### src/rtl/uart_console_writer.sv
// UART-to-VRAM text console: buffers received bytes, interprets CR/LF/BS/FF,
// tracks a cursor and emits single-cycle character writes with scrolling.
module uart_console_writer #(
    parameter int COLS           = 50,
    parameter int ROWS           = 15,
    parameter int FIFO_DEPTH     = 4,
    parameter int CLEAR_ON_RESET = 1
) (
    input  logic        clk,
    input  logic        reset,
    input  logic [7:0]  rx_data,
    input  logic        rx_ready,
    output logic        vram_ce,
    output logic [11:0] vram_addr,
    output logic [7:0]  vram_data,
    output logic [5:0]  cursor_col,
    output logic [3:0]  cursor_row,
    output logic [3:0]  top_row,
    output logic        busy,
    output logic        overflow
);

    localparam int AW = (FIFO_DEPTH > 1) ? $clog2(FIFO_DEPTH) : 1;
    localparam int CW = $clog2(FIFO_DEPTH + 1);

    localparam logic [11:0] L_COLS_M1  = 12'(COLS - 1);
    localparam logic [11:0] L_COLS     = 12'(COLS);
    localparam logic [11:0] L_CELLS_M1 = 12'(COLS * ROWS - 1);
    localparam logic [3:0]  L_ROW_LAST = 4'(ROWS - 1);
    localparam logic [6:0]  L_COL_END  = 7'(COLS);

    localparam logic [2:0] ST_BOOT    = 3'd0;
    localparam logic [2:0] ST_IDLE    = 3'd1;
    localparam logic [2:0] ST_EXEC    = 3'd2;
    localparam logic [2:0] ST_CLR_ROW = 3'd3;
    localparam logic [2:0] ST_CLR_SCR = 3'd4;

    localparam logic [7:0] C_BS    = 8'h08;
    localparam logic [7:0] C_LF    = 8'h0A;
    localparam logic [7:0] C_FF    = 8'h0C;
    localparam logic [7:0] C_CR    = 8'h0D;
    localparam logic [7:0] C_SPACE = 8'h20;

    logic [7:0]    r_mem [FIFO_DEPTH];
    logic [AW-1:0] r_wp;
    logic [AW-1:0] r_rp;
    logic [CW-1:0] r_cnt;
    logic          r_ovf;

    logic [2:0]  r_state;
    logic [7:0]  r_cmd;
    logic [5:0]  r_col;
    logic [3:0]  r_row;
    logic [3:0]  r_top;
    logic [11:0] r_row_base;
    logic        r_wrapped;
    logic [11:0] r_ccnt;
    logic        r_ce;
    logic [11:0] r_addr;
    logic [7:0]  r_data;

    logic       w_empty;
    logic       w_full;
    logic       w_pop;
    logic       w_push;
    logic       w_drop;
    logic [7:0] w_head;

    function automatic logic [AW-1:0] f_inc(input logic [AW-1:0] p);
        return (p == AW'(FIFO_DEPTH - 1)) ? '0 : p + 1'b1;
    endfunction

    assign w_empty = (r_cnt == '0);
    assign w_full  = (r_cnt == CW'(FIFO_DEPTH));
    assign w_pop   = (r_state == ST_IDLE) && !w_empty;
    // A full FIFO still accepts a byte when the same cycle frees a slot.
    assign w_push  = rx_ready && (!w_full || w_pop);
    assign w_drop  = rx_ready && w_full && !w_pop;
    assign w_head  = r_mem[r_rp];

    always_ff @(posedge clk) begin
        if (w_push) begin
            r_mem[r_wp] <= rx_data;
        end
    end

    always_ff @(posedge clk or negedge reset) begin
        if (!reset) begin
            r_wp  <= '0;
            r_rp  <= '0;
            r_cnt <= '0;
            r_ovf <= 1'b0;
        end else begin
            if (w_push) begin
                r_wp <= f_inc(r_wp);
            end
            if (w_pop) begin
                r_rp <= f_inc(r_rp);
            end
            if (w_push && !w_pop) begin
                r_cnt <= r_cnt + 1'b1;
            end else if (!w_push && w_pop) begin
                r_cnt <= r_cnt - 1'b1;
            end
            if (w_drop) begin
                r_ovf <= 1'b1;
            end
        end
    end

    logic [11:0] w_cur_addr;
    logic        w_h_print;
    logic        w_h_bs;

    assign w_cur_addr = r_row_base + {6'd0, r_col};
    assign w_h_print  = (w_head >= 8'h20) && (w_head <= 8'h7E);
    assign w_h_bs     = (w_head == C_BS) && (r_col != 6'd0);

    logic       w_c_print;
    logic       w_c_cr;
    logic       w_c_lf;
    logic       w_c_bs;
    logic       w_c_ff;
    logic [6:0] w_col_inc;
    logic       w_eol;
    logic       w_adv;

    assign w_c_print = (r_cmd >= 8'h20) && (r_cmd <= 8'h7E);
    assign w_c_cr    = (r_cmd == C_CR);
    assign w_c_lf    = (r_cmd == C_LF);
    assign w_c_bs    = (r_cmd == C_BS);
    assign w_c_ff    = (r_cmd == C_FF);
    assign w_col_inc = {1'b0, r_col} + 7'd1;
    assign w_eol     = (w_col_inc == L_COL_END);
    assign w_adv     = (w_c_print && w_eol) || w_c_lf;

    logic        w_last_row;
    logic [3:0]  w_row_nx;
    logic [11:0] w_rb_nx;
    logic        w_wrap_nx;
    logic [3:0]  w_top_nx;

    assign w_last_row = (r_row == L_ROW_LAST);
    assign w_row_nx   = w_last_row ? 4'd0 : r_row + 4'd1;
    assign w_rb_nx    = w_last_row ? 12'd0 : r_row_base + L_COLS;
    assign w_wrap_nx  = r_wrapped | w_last_row;
    // Once wrapped, the oldest visible row is the one after the new cursor row.
    assign w_top_nx   = (w_row_nx == L_ROW_LAST) ? 4'd0 : w_row_nx + 4'd1;

    always_ff @(posedge clk or negedge reset) begin
        if (!reset) begin
            r_state    <= ST_BOOT;
            r_cmd      <= 8'd0;
            r_col      <= 6'd0;
            r_row      <= 4'd0;
            r_top      <= 4'd0;
            r_row_base <= 12'd0;
            r_wrapped  <= 1'b0;
            r_ccnt     <= 12'd0;
            r_ce       <= 1'b0;
            r_addr     <= 12'd0;
            r_data     <= 8'd0;
        end else begin
            r_ce <= 1'b0;
            unique case (r_state)
                ST_BOOT: begin
                    if (CLEAR_ON_RESET != 0) begin
                        r_state <= ST_CLR_SCR;
                        r_ccnt  <= 12'd0;
                        r_ce    <= 1'b1;
                        r_addr  <= 12'd0;
                        r_data  <= C_SPACE;
                    end else begin
                        r_state <= ST_IDLE;
                    end
                end
                ST_IDLE: begin
                    if (w_pop) begin
                        r_cmd   <= w_head;
                        r_state <= ST_EXEC;
                        // Write is registered here so it is visible during EXEC.
                        if (w_h_print) begin
                            r_ce   <= 1'b1;
                            r_addr <= w_cur_addr;
                            r_data <= w_head;
                        end else if (w_h_bs) begin
                            r_ce   <= 1'b1;
                            r_addr <= w_cur_addr - 12'd1;
                            r_data <= C_SPACE;
                        end
                    end
                end
                ST_EXEC: begin
                    r_state <= ST_IDLE;
                    unique case (1'b1)
                        w_c_print: r_col <= w_eol ? 6'd0 : w_col_inc[5:0];
                        w_c_cr:    r_col <= 6'd0;
                        w_c_lf:    r_col <= 6'd0;
                        w_c_bs: begin
                            if (r_col != 6'd0) begin
                                r_col <= r_col - 6'd1;
                            end
                        end
                        w_c_ff: begin
                            r_state <= ST_CLR_SCR;
                            r_ccnt  <= 12'd0;
                            r_ce    <= 1'b1;
                            r_addr  <= 12'd0;
                            r_data  <= C_SPACE;
                        end
                        default: r_state <= ST_IDLE;
                    endcase
                    if (w_adv) begin
                        r_row      <= w_row_nx;
                        r_row_base <= w_rb_nx;
                        r_wrapped  <= w_wrap_nx;
                        if (w_wrap_nx) begin
                            r_top <= w_top_nx;
                        end
                        r_state <= ST_CLR_ROW;
                        r_ccnt  <= 12'd0;
                        r_ce    <= 1'b1;
                        r_addr  <= w_rb_nx;
                        r_data  <= C_SPACE;
                    end
                end
                ST_CLR_ROW: begin
                    if (r_ccnt == L_COLS_M1) begin
                        r_state <= ST_IDLE;
                    end else begin
                        r_ccnt <= r_ccnt + 12'd1;
                        r_ce   <= 1'b1;
                        r_addr <= r_addr + 12'd1;
                    end
                end
                ST_CLR_SCR: begin
                    if (r_ccnt == L_CELLS_M1) begin
                        r_state    <= ST_IDLE;
                        r_col      <= 6'd0;
                        r_row      <= 4'd0;
                        r_top      <= 4'd0;
                        r_row_base <= 12'd0;
                        r_wrapped  <= 1'b0;
                    end else begin
                        r_ccnt <= r_ccnt + 12'd1;
                        r_ce   <= 1'b1;
                        r_addr <= r_addr + 12'd1;
                    end
                end
                default: r_state <= ST_IDLE;
            endcase
        end
    end

    assign vram_ce    = r_ce;
    assign vram_addr  = r_addr;
    assign vram_data  = r_data;
    assign cursor_col = r_col;
    assign cursor_row = r_row;
    assign top_row    = r_top;
    assign busy       = (r_state == ST_CLR_ROW) || (r_state == ST_CLR_SCR);
    assign overflow   = r_ovf;

endmodule

### config.mk
export PLATFORM = ihp-sg13g2
export DESIGN_NAME = uart_console_writer
export DESIGN_NICKNAME = d
export VERILOG_FILES = /design/src/rtl/uart_console_writer.sv
export SDC_FILE = /design/constraint.sdc
export NUM_CORES = 1
export LEC_CHECK = 0
export BUFFER_PORTS_ARGS = -buffer_cell sg13g2_buf_4
export CAP_MARGIN = 25
export CORE_MARGIN = 25
export CORE_UTILIZATION = 55
export DETAILED_ROUTE_END_ITERATION = 8
export PLACE_DENSITY = 0.75
export SLEW_MARGIN = 20
export SYNTH_ARGS = -nofsm -noshare
export SYNTH_HDL_FRONTEND = slang
export SYNTH_SLANG_ARGS = --single-unit
export TNS_END_PERCENT = 10
### constraint.sdc
create_clock -name clk -period 3.89 [get_ports clk]
set_input_delay 0 -clock clk [delete_from_list [all_inputs] [get_ports clk]]
set_output_delay 0 -clock clk [all_outputs]
set_load 0.01 [all_outputs]
==> run summary, run 1 <==
Status = finished, violations left
Failing checks = fanout limit
PortBufs = 46
N_taps = 0
Metal2 wire length = 12.6 mm
Fin nets = 874
ANT nets after route = 0
Post-route DRC = 0
H-Tree Depth = 4
Global-route wire length before repair = 37.3 mm
Metal4 wire len = 1.11 mm
Slew @ Worst Pin = 0.874 ns
Die width = 201 um
RSZ-0062 raised after global routing = false
FP Rows = 39
Total GRT Usage = 0.0786
CTS tree = done
Register area share after synthesis = 0.429
Number of global-route vias before repair = 5,785
Synth area leaders = dfrbpq_1 43%, mux2_1 6.5%, o21ai_1 5.9%, nor2_1 3.5%, nand2_1 3.2%
Top_reg_cell synth = dfrbpq_1
Setup_tns = 0 ns
Routed WL = 23.3 mm
Largest net degree at the start of global routing = 17
Reg2Reg Depth = 11
Cell Pwr Density = 234 mW/mm^2
Avg Cell Area, Syn = 16.3 um^2
Worst setup EP type = flip-flop
Worst R2R Start = r_rp[0]
Slew Viols, Final = 0
Hold Crit Class = in2async
Synth warn = 1
CTS Sinks = 110
Global route overflow = 0
Initial antenna violation count = 0
FF+latch count, synth = 110
Max-fanout violation count = 1
Hold Vio Cnt, Final = 0
Crit path capture = vram_addr[10]
Clock root buffer master = buf_8
Final period utilization = 0.600
Clock transition at path regs = 0.03 ns
Wire per inst = 27.0 um
Critical path type = reg2reg
Crit path launch type = flip-flop
Cells after DPL = 834
HPWL after DPL = 18.2 mm
Router iterations before antenna repair = 5
Reg2Reg Setup Slack = 1.56 ns
Final min period = 2.33 ns
Finish-stage setup viols = 0
Die area = 0.0405 mm^2
Worst skew pair latency = 0.30 ns
Area grow syn2layout = 11.4%
Distinct cells, synth = 45
Top Ports = 48
RePlAce Congestion = 0.480
Final Util = 0.632
Grt Metal3 use = 0.114
Metal2 Use GR = 0.208
Post-CTS sizing = 0
RR Endpoint = vram_addr[10]
Highest-count cells in the layout ignoring fill and taps = 110 x dfrbpq_1, 82 x o21ai_1, 60 x nor2_1, 56 x nand2_1, 52 x buf_1
Worst setup path startpoint = r_rp[0]
Rel. slew slack = 0.651
Max clock buf depth = 2
Metal4 usage = 0.00277
Vias = 5,800
Max cap viols = 0
Share of cells above drive strength 1 = 0.0950
WP data required = 4.07 ns
Max Fclk = 428 MHz
Commonest non-fill, non-tap cell in the layout = dfrbpq_1
DR vias/cell = 6.72
Core area = 0.0221 mm^2
Critical Path Fanout Max = 7
Initial Util = 0.567
Worst VDD drop = 3.33 mV
Leakage power = 605 nW
Gr busiest metal = Metal2
Drt initial violations = 488
Worst Skew = 0.00448 ns
FILL cells = 1,076
Non-filler cells, final = 863
Largest area contributor in the netlist = dfrbpq_1
DR WL Metal3 = 9.54 mm
Antenna cells = 0
Die height = 201 um
TritonCTS Buffers = 17
Mapped Area = 0.0126 mm^2
Crit path DAT = 2.51 ns
Yosys top cell area share = 0.429
Syn Inst Count = 769
-- layer usage --
layer   vias up  share of wire
Metal5        -        0.00073
Metal4        4          0.048
Metal3      184           0.41
Metal2     2672           0.54
Metal1     2940              -
-- through the flow --
step                setup WS (ns)  power (mW)  instance area (um^2)  hold slack, ns
floorplan                    1.96        2.22                 12800          0.0970
global placement             1.66        2.33                 13100           0.180
detailed placement           1.59        2.35                 13100           0.181
CTS                          1.56        3.30                 14000           0.247
global route                 1.39        3.40                 14000           0.241
finish                       1.56        3.28                 14000           0.257
-- critical path: stages, from the launching register on --
cell      delay (ns)
dfrbpq_1        0.30
buf_1           0.28
mux4_1          0.27
and4_2          0.21
a21oi_1         0.07
o21ai_1         0.07
inv_1           0.06
o21ai_1         0.34
nor2_2          0.15
buf_1           0.15
and4_1          0.12
or4_1           0.19
-- layout make-up --
cell class / count / area [um^2] / share of cell area
repair buffers: 108 / 1210 / 0.0864
inverters: 34 / 191 / 0.0136
tie cells: 33 / 240 / 0.0171
clock inverters: 2 / 10.9 / 0.000778
clock buffers: 17 / 749 / 0.0536
flip-flops and latches: 110 / 5390 / 0.385
multi-input cells: 559 / 6210 / 0.443
-- report_power, final --
part	internal, mW	switching [mW]
logic	0.261	0.207
clock network	0.617	0.318
registers	1.79	0.0866
total	2.67	0.611
-- kinds of logic after synthesis --
family                    after synthesis  share of synthesized area
muxes                                  55                     0.0939
DFF                                   110                      0.429
buffers and inverters                  98                     0.0758
AOI/OAI and AO/OA                     178                      0.146
other                                   2                    0.00116
and+or+nand+nor                       285                      0.207
xor gates and xnor gates               41                     0.0474
-- worst min path at each step --
stage | slack [ns] | cells after the start | to | startpoint
floorplan | 0.1 | 0 | cursor_col[0] | reset
global placement | 0.18 | 1 | vram_data[1] | reset
detailed placement | 0.18 | 1 | vram_data[1] | reset
CTS | 0.25 | 2 | vram_data[1] | reset
global route | 0.24 | 2 | vram_data[1] | reset
finish | 0.26 | 2 | vram_data[1] | reset
-- cells in the mapped netlist (15+ instances only) --
| cell type | instances |
|---|---|
| buf_1 | 45 |
| nand2_1 | 56 |
| a21oi_1 | 41 |
| nand2b_1 | 24 |
| dfrbpq_1 | 110 |
| nor2_1 | 60 |
| a221oi_1 | 18 |
| nor3_1 | 22 |
| inv_1 | 31 |
| nand3_1 | 27 |
| xnor2_1 | 26 |
| and2_1 | 18 |
| a21o_1 | 22 |
| o21ai_1 | 82 |
| xor2_1 | 15 |
| mux2_1 | 45 |
-- registers in the layout (all words and copies together), names as in the netlist --
register and cells:
r_rp 2, r_wp 2, vram_data 7, r_cmd 8, r_ccnt 12, overflow 1
r_row_base 12, cursor_col 6, r_mem 32, top_row 4, r_wrapped 1, r_state 3
vram_addr 12, vram_ce 1, cursor_row 4, r_cnt 3
-- repair_timing --
action | CTS | global route
setup buffers | 0 | 0
hold buffers | 10 | 0
endpoints found under the hold margin | 35 | 0
No activity file was read; power rests on OpenSTA's default activity.
==> run 2, diff against run 1 <==
--- a/config.mk
+++ b/config.mk
@@ -10,7 +10,7 @@
 export CORE_MARGIN = 25
 export CORE_UTILIZATION = 55
 export DETAILED_ROUTE_END_ITERATION = 8
-export PLACE_DENSITY = 0.75
+export PLACE_DENSITY = 0.78
 export SLEW_MARGIN = 20
 export SYNTH_ARGS = -nofsm -noshare
 export SYNTH_HDL_FRONTEND = slang
==> constraint.sdc (replaced) <==
create_clock -name clk -period 1.9 [get_ports clk]
set_input_delay 0 -clock clk [delete_from_list [all_inputs] [get_ports clk]]
set_output_delay 0 -clock clk [all_outputs]
set_load 0.01 [all_outputs]
==> run 2 against run 1 <==
Effect of this change:
- the run still ends with fanout limit unresolved
- worst setup slack worse by 1.5 ns
- critical path depth unchanged
- non-clock buffer count rose by 58
- global-route usage is 0.35 points higher
- via count rose by 5.3%
- power increased by 110%
- register-to-register slack got worse by 1.5 ns
- flip-flop and latch count is the same
- largest cell class unchanged
- highest routed layer is now Metal4
==> run summary, run 2 (synthesized netlist as in run 1, its figures left out) <==
Worst VDD drop = 10.5 mV (+220%)
Cell Pwr Density = 472 mW/mm^2 (+100%)
Router iterations before antenna repair = 4 (-1)
Status = finished, violations left
Worst skew pair latency = 0.30 ns (about the same)
Area grow syn2layout = 16.6%
CTS tree = done
Metal2 wire length = 13.4 mm (+6.0%)
DR vias/cell = 6.54 (-2.7%)
Global route overflow = 0 (unchanged)
Clock transition at path regs = 0.03 ns (about the same)
Cells after DPL = 881 (+5.6%)
Post-DP Area = 0.0135 mm^2 (+3.0%)
Commonest non-fill, non-tap cell in the layout = buf_1
Core area = 0.0221 mm^2 (unchanged)
Hold Crit Class = in2reg
Worst setup EP type = flip-flop
Number of flip-flops in the largest register = 32 (unchanged)
CTS Sinks = 110 (unchanged)
Total GRT Usage = 0.0821 (+0.00346)
Crit path DAT = 2.04 ns (-0.47 ns)
Setup_tns = 0 ns (unchanged)
Rel. slew slack = 0.856 (+0.204)
TritonCTS Buffers = 17 (unchanged)
Share of cells above drive strength 1 = 0.120 (+0.0249)
Failing checks = fanout limit
Slowest cell delay on critical path = 0.21 ns (-0.13 ns)
Non-filler cells, final = 934 (+8.2%)
Slowest-stage cell, CP = dfrbpq_2
Die width = 201 um (unchanged)
Max cap viols = 0 (unchanged)
RePlAce Congestion = 0.483 (+0.73%)
Initial antenna violation count = 0 (unchanged)
ANT nets after route = 0 (unchanged)
Final Util = 0.661 (+0.0295)
Largest Register = r_mem
Fin nets = 932 (+6.6%)
Cell family with most CP delay = simple AND/OR/NAND/NOR gates
Clock root buffer master = buf_8
Critical Path Fanout Max = 6 (-1)
Final min period = 1.87 ns (-0.468 ns)
Die height = 201 um (unchanged)
Worst Skew = 0.00587 ns (+0.00139 ns)
Global-route wire length before repair = 38.8 mm (+4.0%)
Drt initial violations = 484 (-0.82%)
Slew Viols, Final = 0 (unchanged)
RSZ-0062 raised after global routing = true
DR WL Metal3 = 9.88 mm (+3.6%)
Finish-stage setup viols = 0 (unchanged)
Top Ports = 48 (unchanged)
Final Cell Area = 0.0146 mm^2 (+4.7%)
WP data required = 2.07 ns (-2.00 ns)
Metal4 wire len = 1.11 mm (+0.27%)
Wire per inst = 26.1 um (-3.3%)
Hold Vio Cnt, Final = 0 (unchanged)
Antenna cells = 0 (unchanged)
Highest-count cells in the layout ignoring fill and taps = 105 x buf_1, 104 x dfrbpq_1, 82 x o21ai_1, 60 x nor2_1, 55 x nand2_1
Slew @ Worst Pin = 0.362 ns (-0.512 ns)
HPWL after DPL = 19.2 mm (+5.5%)
Max-fanout violation count = 1 (unchanged)
PortBufs = 46 (unchanged)
Max clock buf depth = 2 (unchanged)
Initial Util = 0.567 (unchanged)
FP Rows = 39 (unchanged)
Post-route DRC = 0 (unchanged)
Number of global-route vias before repair = 5,901 (+2.0%)
Die area = 0.0405 mm^2 (unchanged)
FILL cells = 1,068 (-0.74%)
Critical path type = reg2reg
CP Buf/Inv Count = 2 (-1)
N_taps = 0 (unchanged)
Crit path launch type = flip-flop
Worst-path cell chain = a22oi_1 -> buf_2 -> or3_1 -> a22oi_1 -> mux2_1 -> a221oi_1 -> nand4_1 -> buf_2 -> or4_1 -> nand4_1 -> nand3_1
Max Fclk = 536 MHz (+25%)
Final period utilization = 0.982 (+0.382)
H-Tree Depth = 4 (unchanged)
Routed WL = 24.4 mm (+4.7%)
Vias = 6,107 (+5.3%)
Pwr Total = 6.91 mW (+110%)
Leakage power = 570 nW (-5.8%)
Largest net degree at the start of global routing = 17 (unchanged)
run 2: repair_timing:
item / in CTS / in global routing
hold buffers: 10 / 0
endpoints found under the setup margin: 0 / 23
setup buffers: 0 / 11
gates resized for setup: 0 / 15
hold endpoints to repair: 38 / 0
run 2: cell type report:
class                      instances  area (um^2)  area share
timing repair buffer             166         1710       0.117
sequential                       110         5400       0.369
inverter                          34          192      0.0131
clock inverter                     2         10.9    0.000743
multi-input combinational        559         6250       0.427
clock buffer                      30          844      0.0576
tie                               33          240      0.0164
run 2: final timing paths:
path | slack, ns | depth (start not counted) | from | endpoint
max | 0.03 | 11 | r_row_base[1] | vram_addr[11]
min | 0.28 | 3 | rx_data[3] | r_mem[3][3]
max reg2reg | 0.03 | 11 | r_row_base[1] | vram_addr[11]
min reg2reg | 0.29 | 2 | top_row[1] | top_row[1]
max in group asynchronous | 0.91 | 5 | reset | vram_data[3]
min in group asynchronous | 0.29 | 2 | reset | r_ccnt[1]
run 2: per-layer routing:
metal   share of wire  GRT usage  vias up
Metal1              -          -     3090
Metal2           0.55      0.220     2829
Metal3           0.41      0.117      188
Metal4          0.046    0.00244        0
Metal5              0          0        -
run 2: report_power, final:
group / total (mW) / switching (mW) / internal (mW)
Clock: 2.03 / 0.687 / 1.34
Sequential: 3.85 / 0.179 / 3.67
Combinational: 1.03 / 0.452 / 0.581
run 2: worst min-delay path, delay by kind of cell:
kind / cells / cell delay (ns)
muxes: 1 / 0.10
buffers and inverters: 2 / 0.44
run 2: per-stage QoR:
stage,worst slack [ns],hold slack [ns]
2_1_floorplan,0.00198,0.0970
3_3_place_gp,0.0968,0.205
3_5_place_dp,0.0564,0.210
4_1_cts,0.0413,0.257
5_1_grt,-0.0434,0.261
6_report,0.0336,0.281
==> run 3, diff against run 2 <==
--- a/config.mk
+++ b/config.mk
@@ -5,7 +5,7 @@
 export SDC_FILE = /design/constraint.sdc
 export NUM_CORES = 1
 export LEC_CHECK = 0
-export BUFFER_PORTS_ARGS = -buffer_cell sg13g2_buf_4
+export BUFFER_PORTS_ARGS = -buffer_cell sg13g2_buf_2
 export CAP_MARGIN = 25
 export CORE_MARGIN = 25
 export CORE_UTILIZATION = 55
==> constraint.sdc (replaced) <==
create_clock -name clk -period 1.9 [get_ports clk]
set_input_delay 0.19 -clock clk [delete_from_list [all_inputs] [get_ports clk]]
set_output_delay 0.19 -clock clk [all_outputs]
set_load 0.01 [all_outputs]
==> run 3 against run 2 <==
Effect of this change:
- the run still ends with fanout limit unresolved
- worst setup slack lost 0.015 ns
- hold slack worse by 0.17 ns
- clock-buffer cell count did not move
- clock skew down 0.0016 ns
- first-iteration DRC count increased by 7.9%
- maximum frequency shrank 0.79%
- core utilization shrank 1.6 points
- flip-flop and latch count stayed put
- critical path type unchanged
- largest power group unchanged
==> run summary, run 3 (synthesized netlist as in run 1, its figures left out) <==
RePlAce Congestion = 0.501 (+3.7%)
ANT nets after route = 0 (unchanged)
Antenna cells = 0 (unchanged)
Commonest non-fill, non-tap cell in the layout = buf_1
Max Fclk = 532 MHz (-0.79%)
TritonCTS Buffers = 17 (unchanged)
Largest Register = r_mem
Critical Path Fanout Max = 4 (-2)
Rel. slew slack = 0.849 (-0.00699)
Drt initial violations = 522 (+7.9%)
Wire per inst = 26.6 um (+1.9%)
Max clock buf depth = 2 (unchanged)
Die width = 201 um (unchanged)
Slowest cell delay on critical path = 0.24 ns (+0.03 ns)
Final min period = 1.88 ns (+0.0148 ns)
FILL cells = 1,081 (+1.2%)
Initial Util = 0.567 (unchanged)
Routed WL = 24.8 mm (+1.6%)
HPWL after DPL = 19.1 mm (-0.64%)
Clock root buffer master = buf_8
Worst-path cell chain = a22oi_1 -> or4_2 -> a22oi_1 -> buf_2 -> mux2_1 -> a221oi_1 -> buf_1 -> buf_1 -> nand3_1 -> mux2_1 -> nand3b_1 -> nand4_1
DR WL Metal3 = 10.1 mm (+1.9%)
Hold Crit Class = in2reg
Total GRT Usage = 0.0814 (-0.000707)
Core area = 0.0221 mm^2 (unchanged)
Critical path type = reg2reg
Crit path DAT = 2.03 ns (about the same)
Vias = 6,166 (+0.97%)
Post-DP Area = 0.0132 mm^2 (-1.9%)
Final period utilization = 0.990 (+0.00780)
Clock transition at path regs = 0.03 ns (about the same)
Max cap viols = 0 (unchanged)
Initial antenna violation count = 0 (unchanged)
CTS Sinks = 110 (unchanged)
Die height = 201 um (unchanged)
Worst Skew = 0.00427 ns (-0.00161 ns)
Number of flip-flops in the largest register = 32 (unchanged)
DR vias/cell = 6.62 (+1.3%)
Share of cells above drive strength 1 = 0.121 (+0.00146)
Fin nets = 929 (-0.32%)
Status = finished, violations left
Router iterations before antenna repair = 4 (unchanged)
Leakage power = 583 nW (+2.3%)
Die area = 0.0405 mm^2 (unchanged)
Largest net degree at the start of global routing = 17 (unchanged)
Slew @ Worst Pin = 0.380 ns (+0.0175 ns)
Top Ports = 48 (unchanged)
Metal4 wire len = 1.48 mm (+33%)
CTS tree = done
Area grow syn2layout = 13.8%
Worst setup EP type = flip-flop
Final Util = 0.645 (-0.0159)
Metal2 wire length = 13.2 mm (-1.3%)
Number of global-route vias before repair = 5,931 (+0.51%)
Worst R2R Start = cursor_col[1]
FP Rows = 39 (unchanged)
Reg2Reg Setup Slack = 0.02 ns (about the same)
Max-fanout violation count = 1 (unchanged)
Worst skew pair latency = 0.30 ns (about the same)
N_taps = 0 (unchanged)
RR Endpoint = vram_addr[9]
Global route overflow = 0 (unchanged)
Cell Pwr Density = 480 mW/mm^2 (+1.8%)
H-Tree Depth = 4 (unchanged)
Worst Hold Slack = 0.106 ns (-0.175 ns)
Post-route DRC = 0 (unchanged)
WP data required = 2.05 ns (-0.02 ns)
Final Cell Area = 0.0143 mm^2 (-2.4%)
Hold Buf Count CTS = 0 (-10)
Finish-stage setup viols = 0 (unchanged)
RSZ-0062 raised after global routing = true
Crit path capture = vram_addr[9]
Worst setup path startpoint = cursor_col[1]
Failing checks = fanout limit
Crit path launch type = flip-flop
Worst VDD drop = 12.5 mV (+19%)
Global-route wire length before repair = 38.3 mm (-1.2%)
Slew Viols, Final = 0 (unchanged)
Hold Vio Cnt, Final = 0 (unchanged)
Reg2Reg Depth = 12 (+1)
PortBufs = 46 (unchanged)
Slowest-stage cell, CP = or4_2
Highest-count cells in the layout ignoring fill and taps = 113 x buf_1, 102 x dfrbpq_1, 82 x o21ai_1, 59 x nor2_1, 57 x buf_2
-- run 3: how the worst min path moves through the flow --
stage,start,to,slack (ns),depth (start not counted)
after floorplan,r_wrapped,r_wrapped,0.26,2
after detailed placement,r_wrapped,r_wrapped,0.28,2
final,rx_data[7],r_mem[0][7],0.11,2
after global placement,r_wrapped,r_wrapped,0.27,2
after global routing,rx_data[2],r_mem[2][2],0.08,2
after CTS,rx_data[3],r_mem[3][3],0.08,2
-- run 3: timing repair --
item                                   4_1_cts  5_1_grt
setup endpoints to repair                    2       26
endpoints found under the hold margin        0        0
resized for setup                            1       20
pin swaps                                    0       18
setup buffers                                0       20
-- run 3: per-layer routing --
metal | global-route usage | vias up | part of all wire
Metal1 | - | 3074 | -
Metal2 | 0.212 | 2845 | 0.53
Metal3 | 0.118 | 245 | 0.41
Metal4 | 0.00698 | 2 | 0.060
Metal5 | 0 | - | 0.000081
-- run 3: cell type report --
class / count / area [um^2] / area share
inverter: 34 / 192 / 0.0135
clock buffer: 30 / 844 / 0.0590
multi-input combinational: 559 / 6240 / 0.436
clock inverter: 2 / 10.9 / 0.000762
tie: 33 / 240 / 0.0168
timing repair buffer: 163 / 1370 / 0.0956
sequential: 110 / 5400 / 0.378
-- run 3: critical path, delay by kind of cell, from the launching register on --
family / cells / cell delay, ns
AO/OA/AOI/OAI: 3 / 0.38
buffers and inverters: 3 / 0.33
flip-flops: 1 / 0.19
multiplexers: 2 / 0.32
AND/OR/NAND/NOR: 4 / 0.50
-- run 3: metrics by stage --
step	setup TNS (ns)	power, mW	setup slack, ns	std cells
after CTS	-0.0119	6.87	-0.0119	911
final	0	6.87	0.0187	931
after global routing	-0.263	7.10	-0.0898	931
after detailed placement	-0.00560	4.83	-0.00560	879
after global placement	0	4.78	0.0723	879
after floorplan	0	4.54	0.00198	800
-- run 3: where the power goes --
group	internal (mW)	total [mW]	switching, mW
combinational	0.555	0.999	0.445
sequential	3.67	3.85	0.180
clock	1.34	2.02	0.678
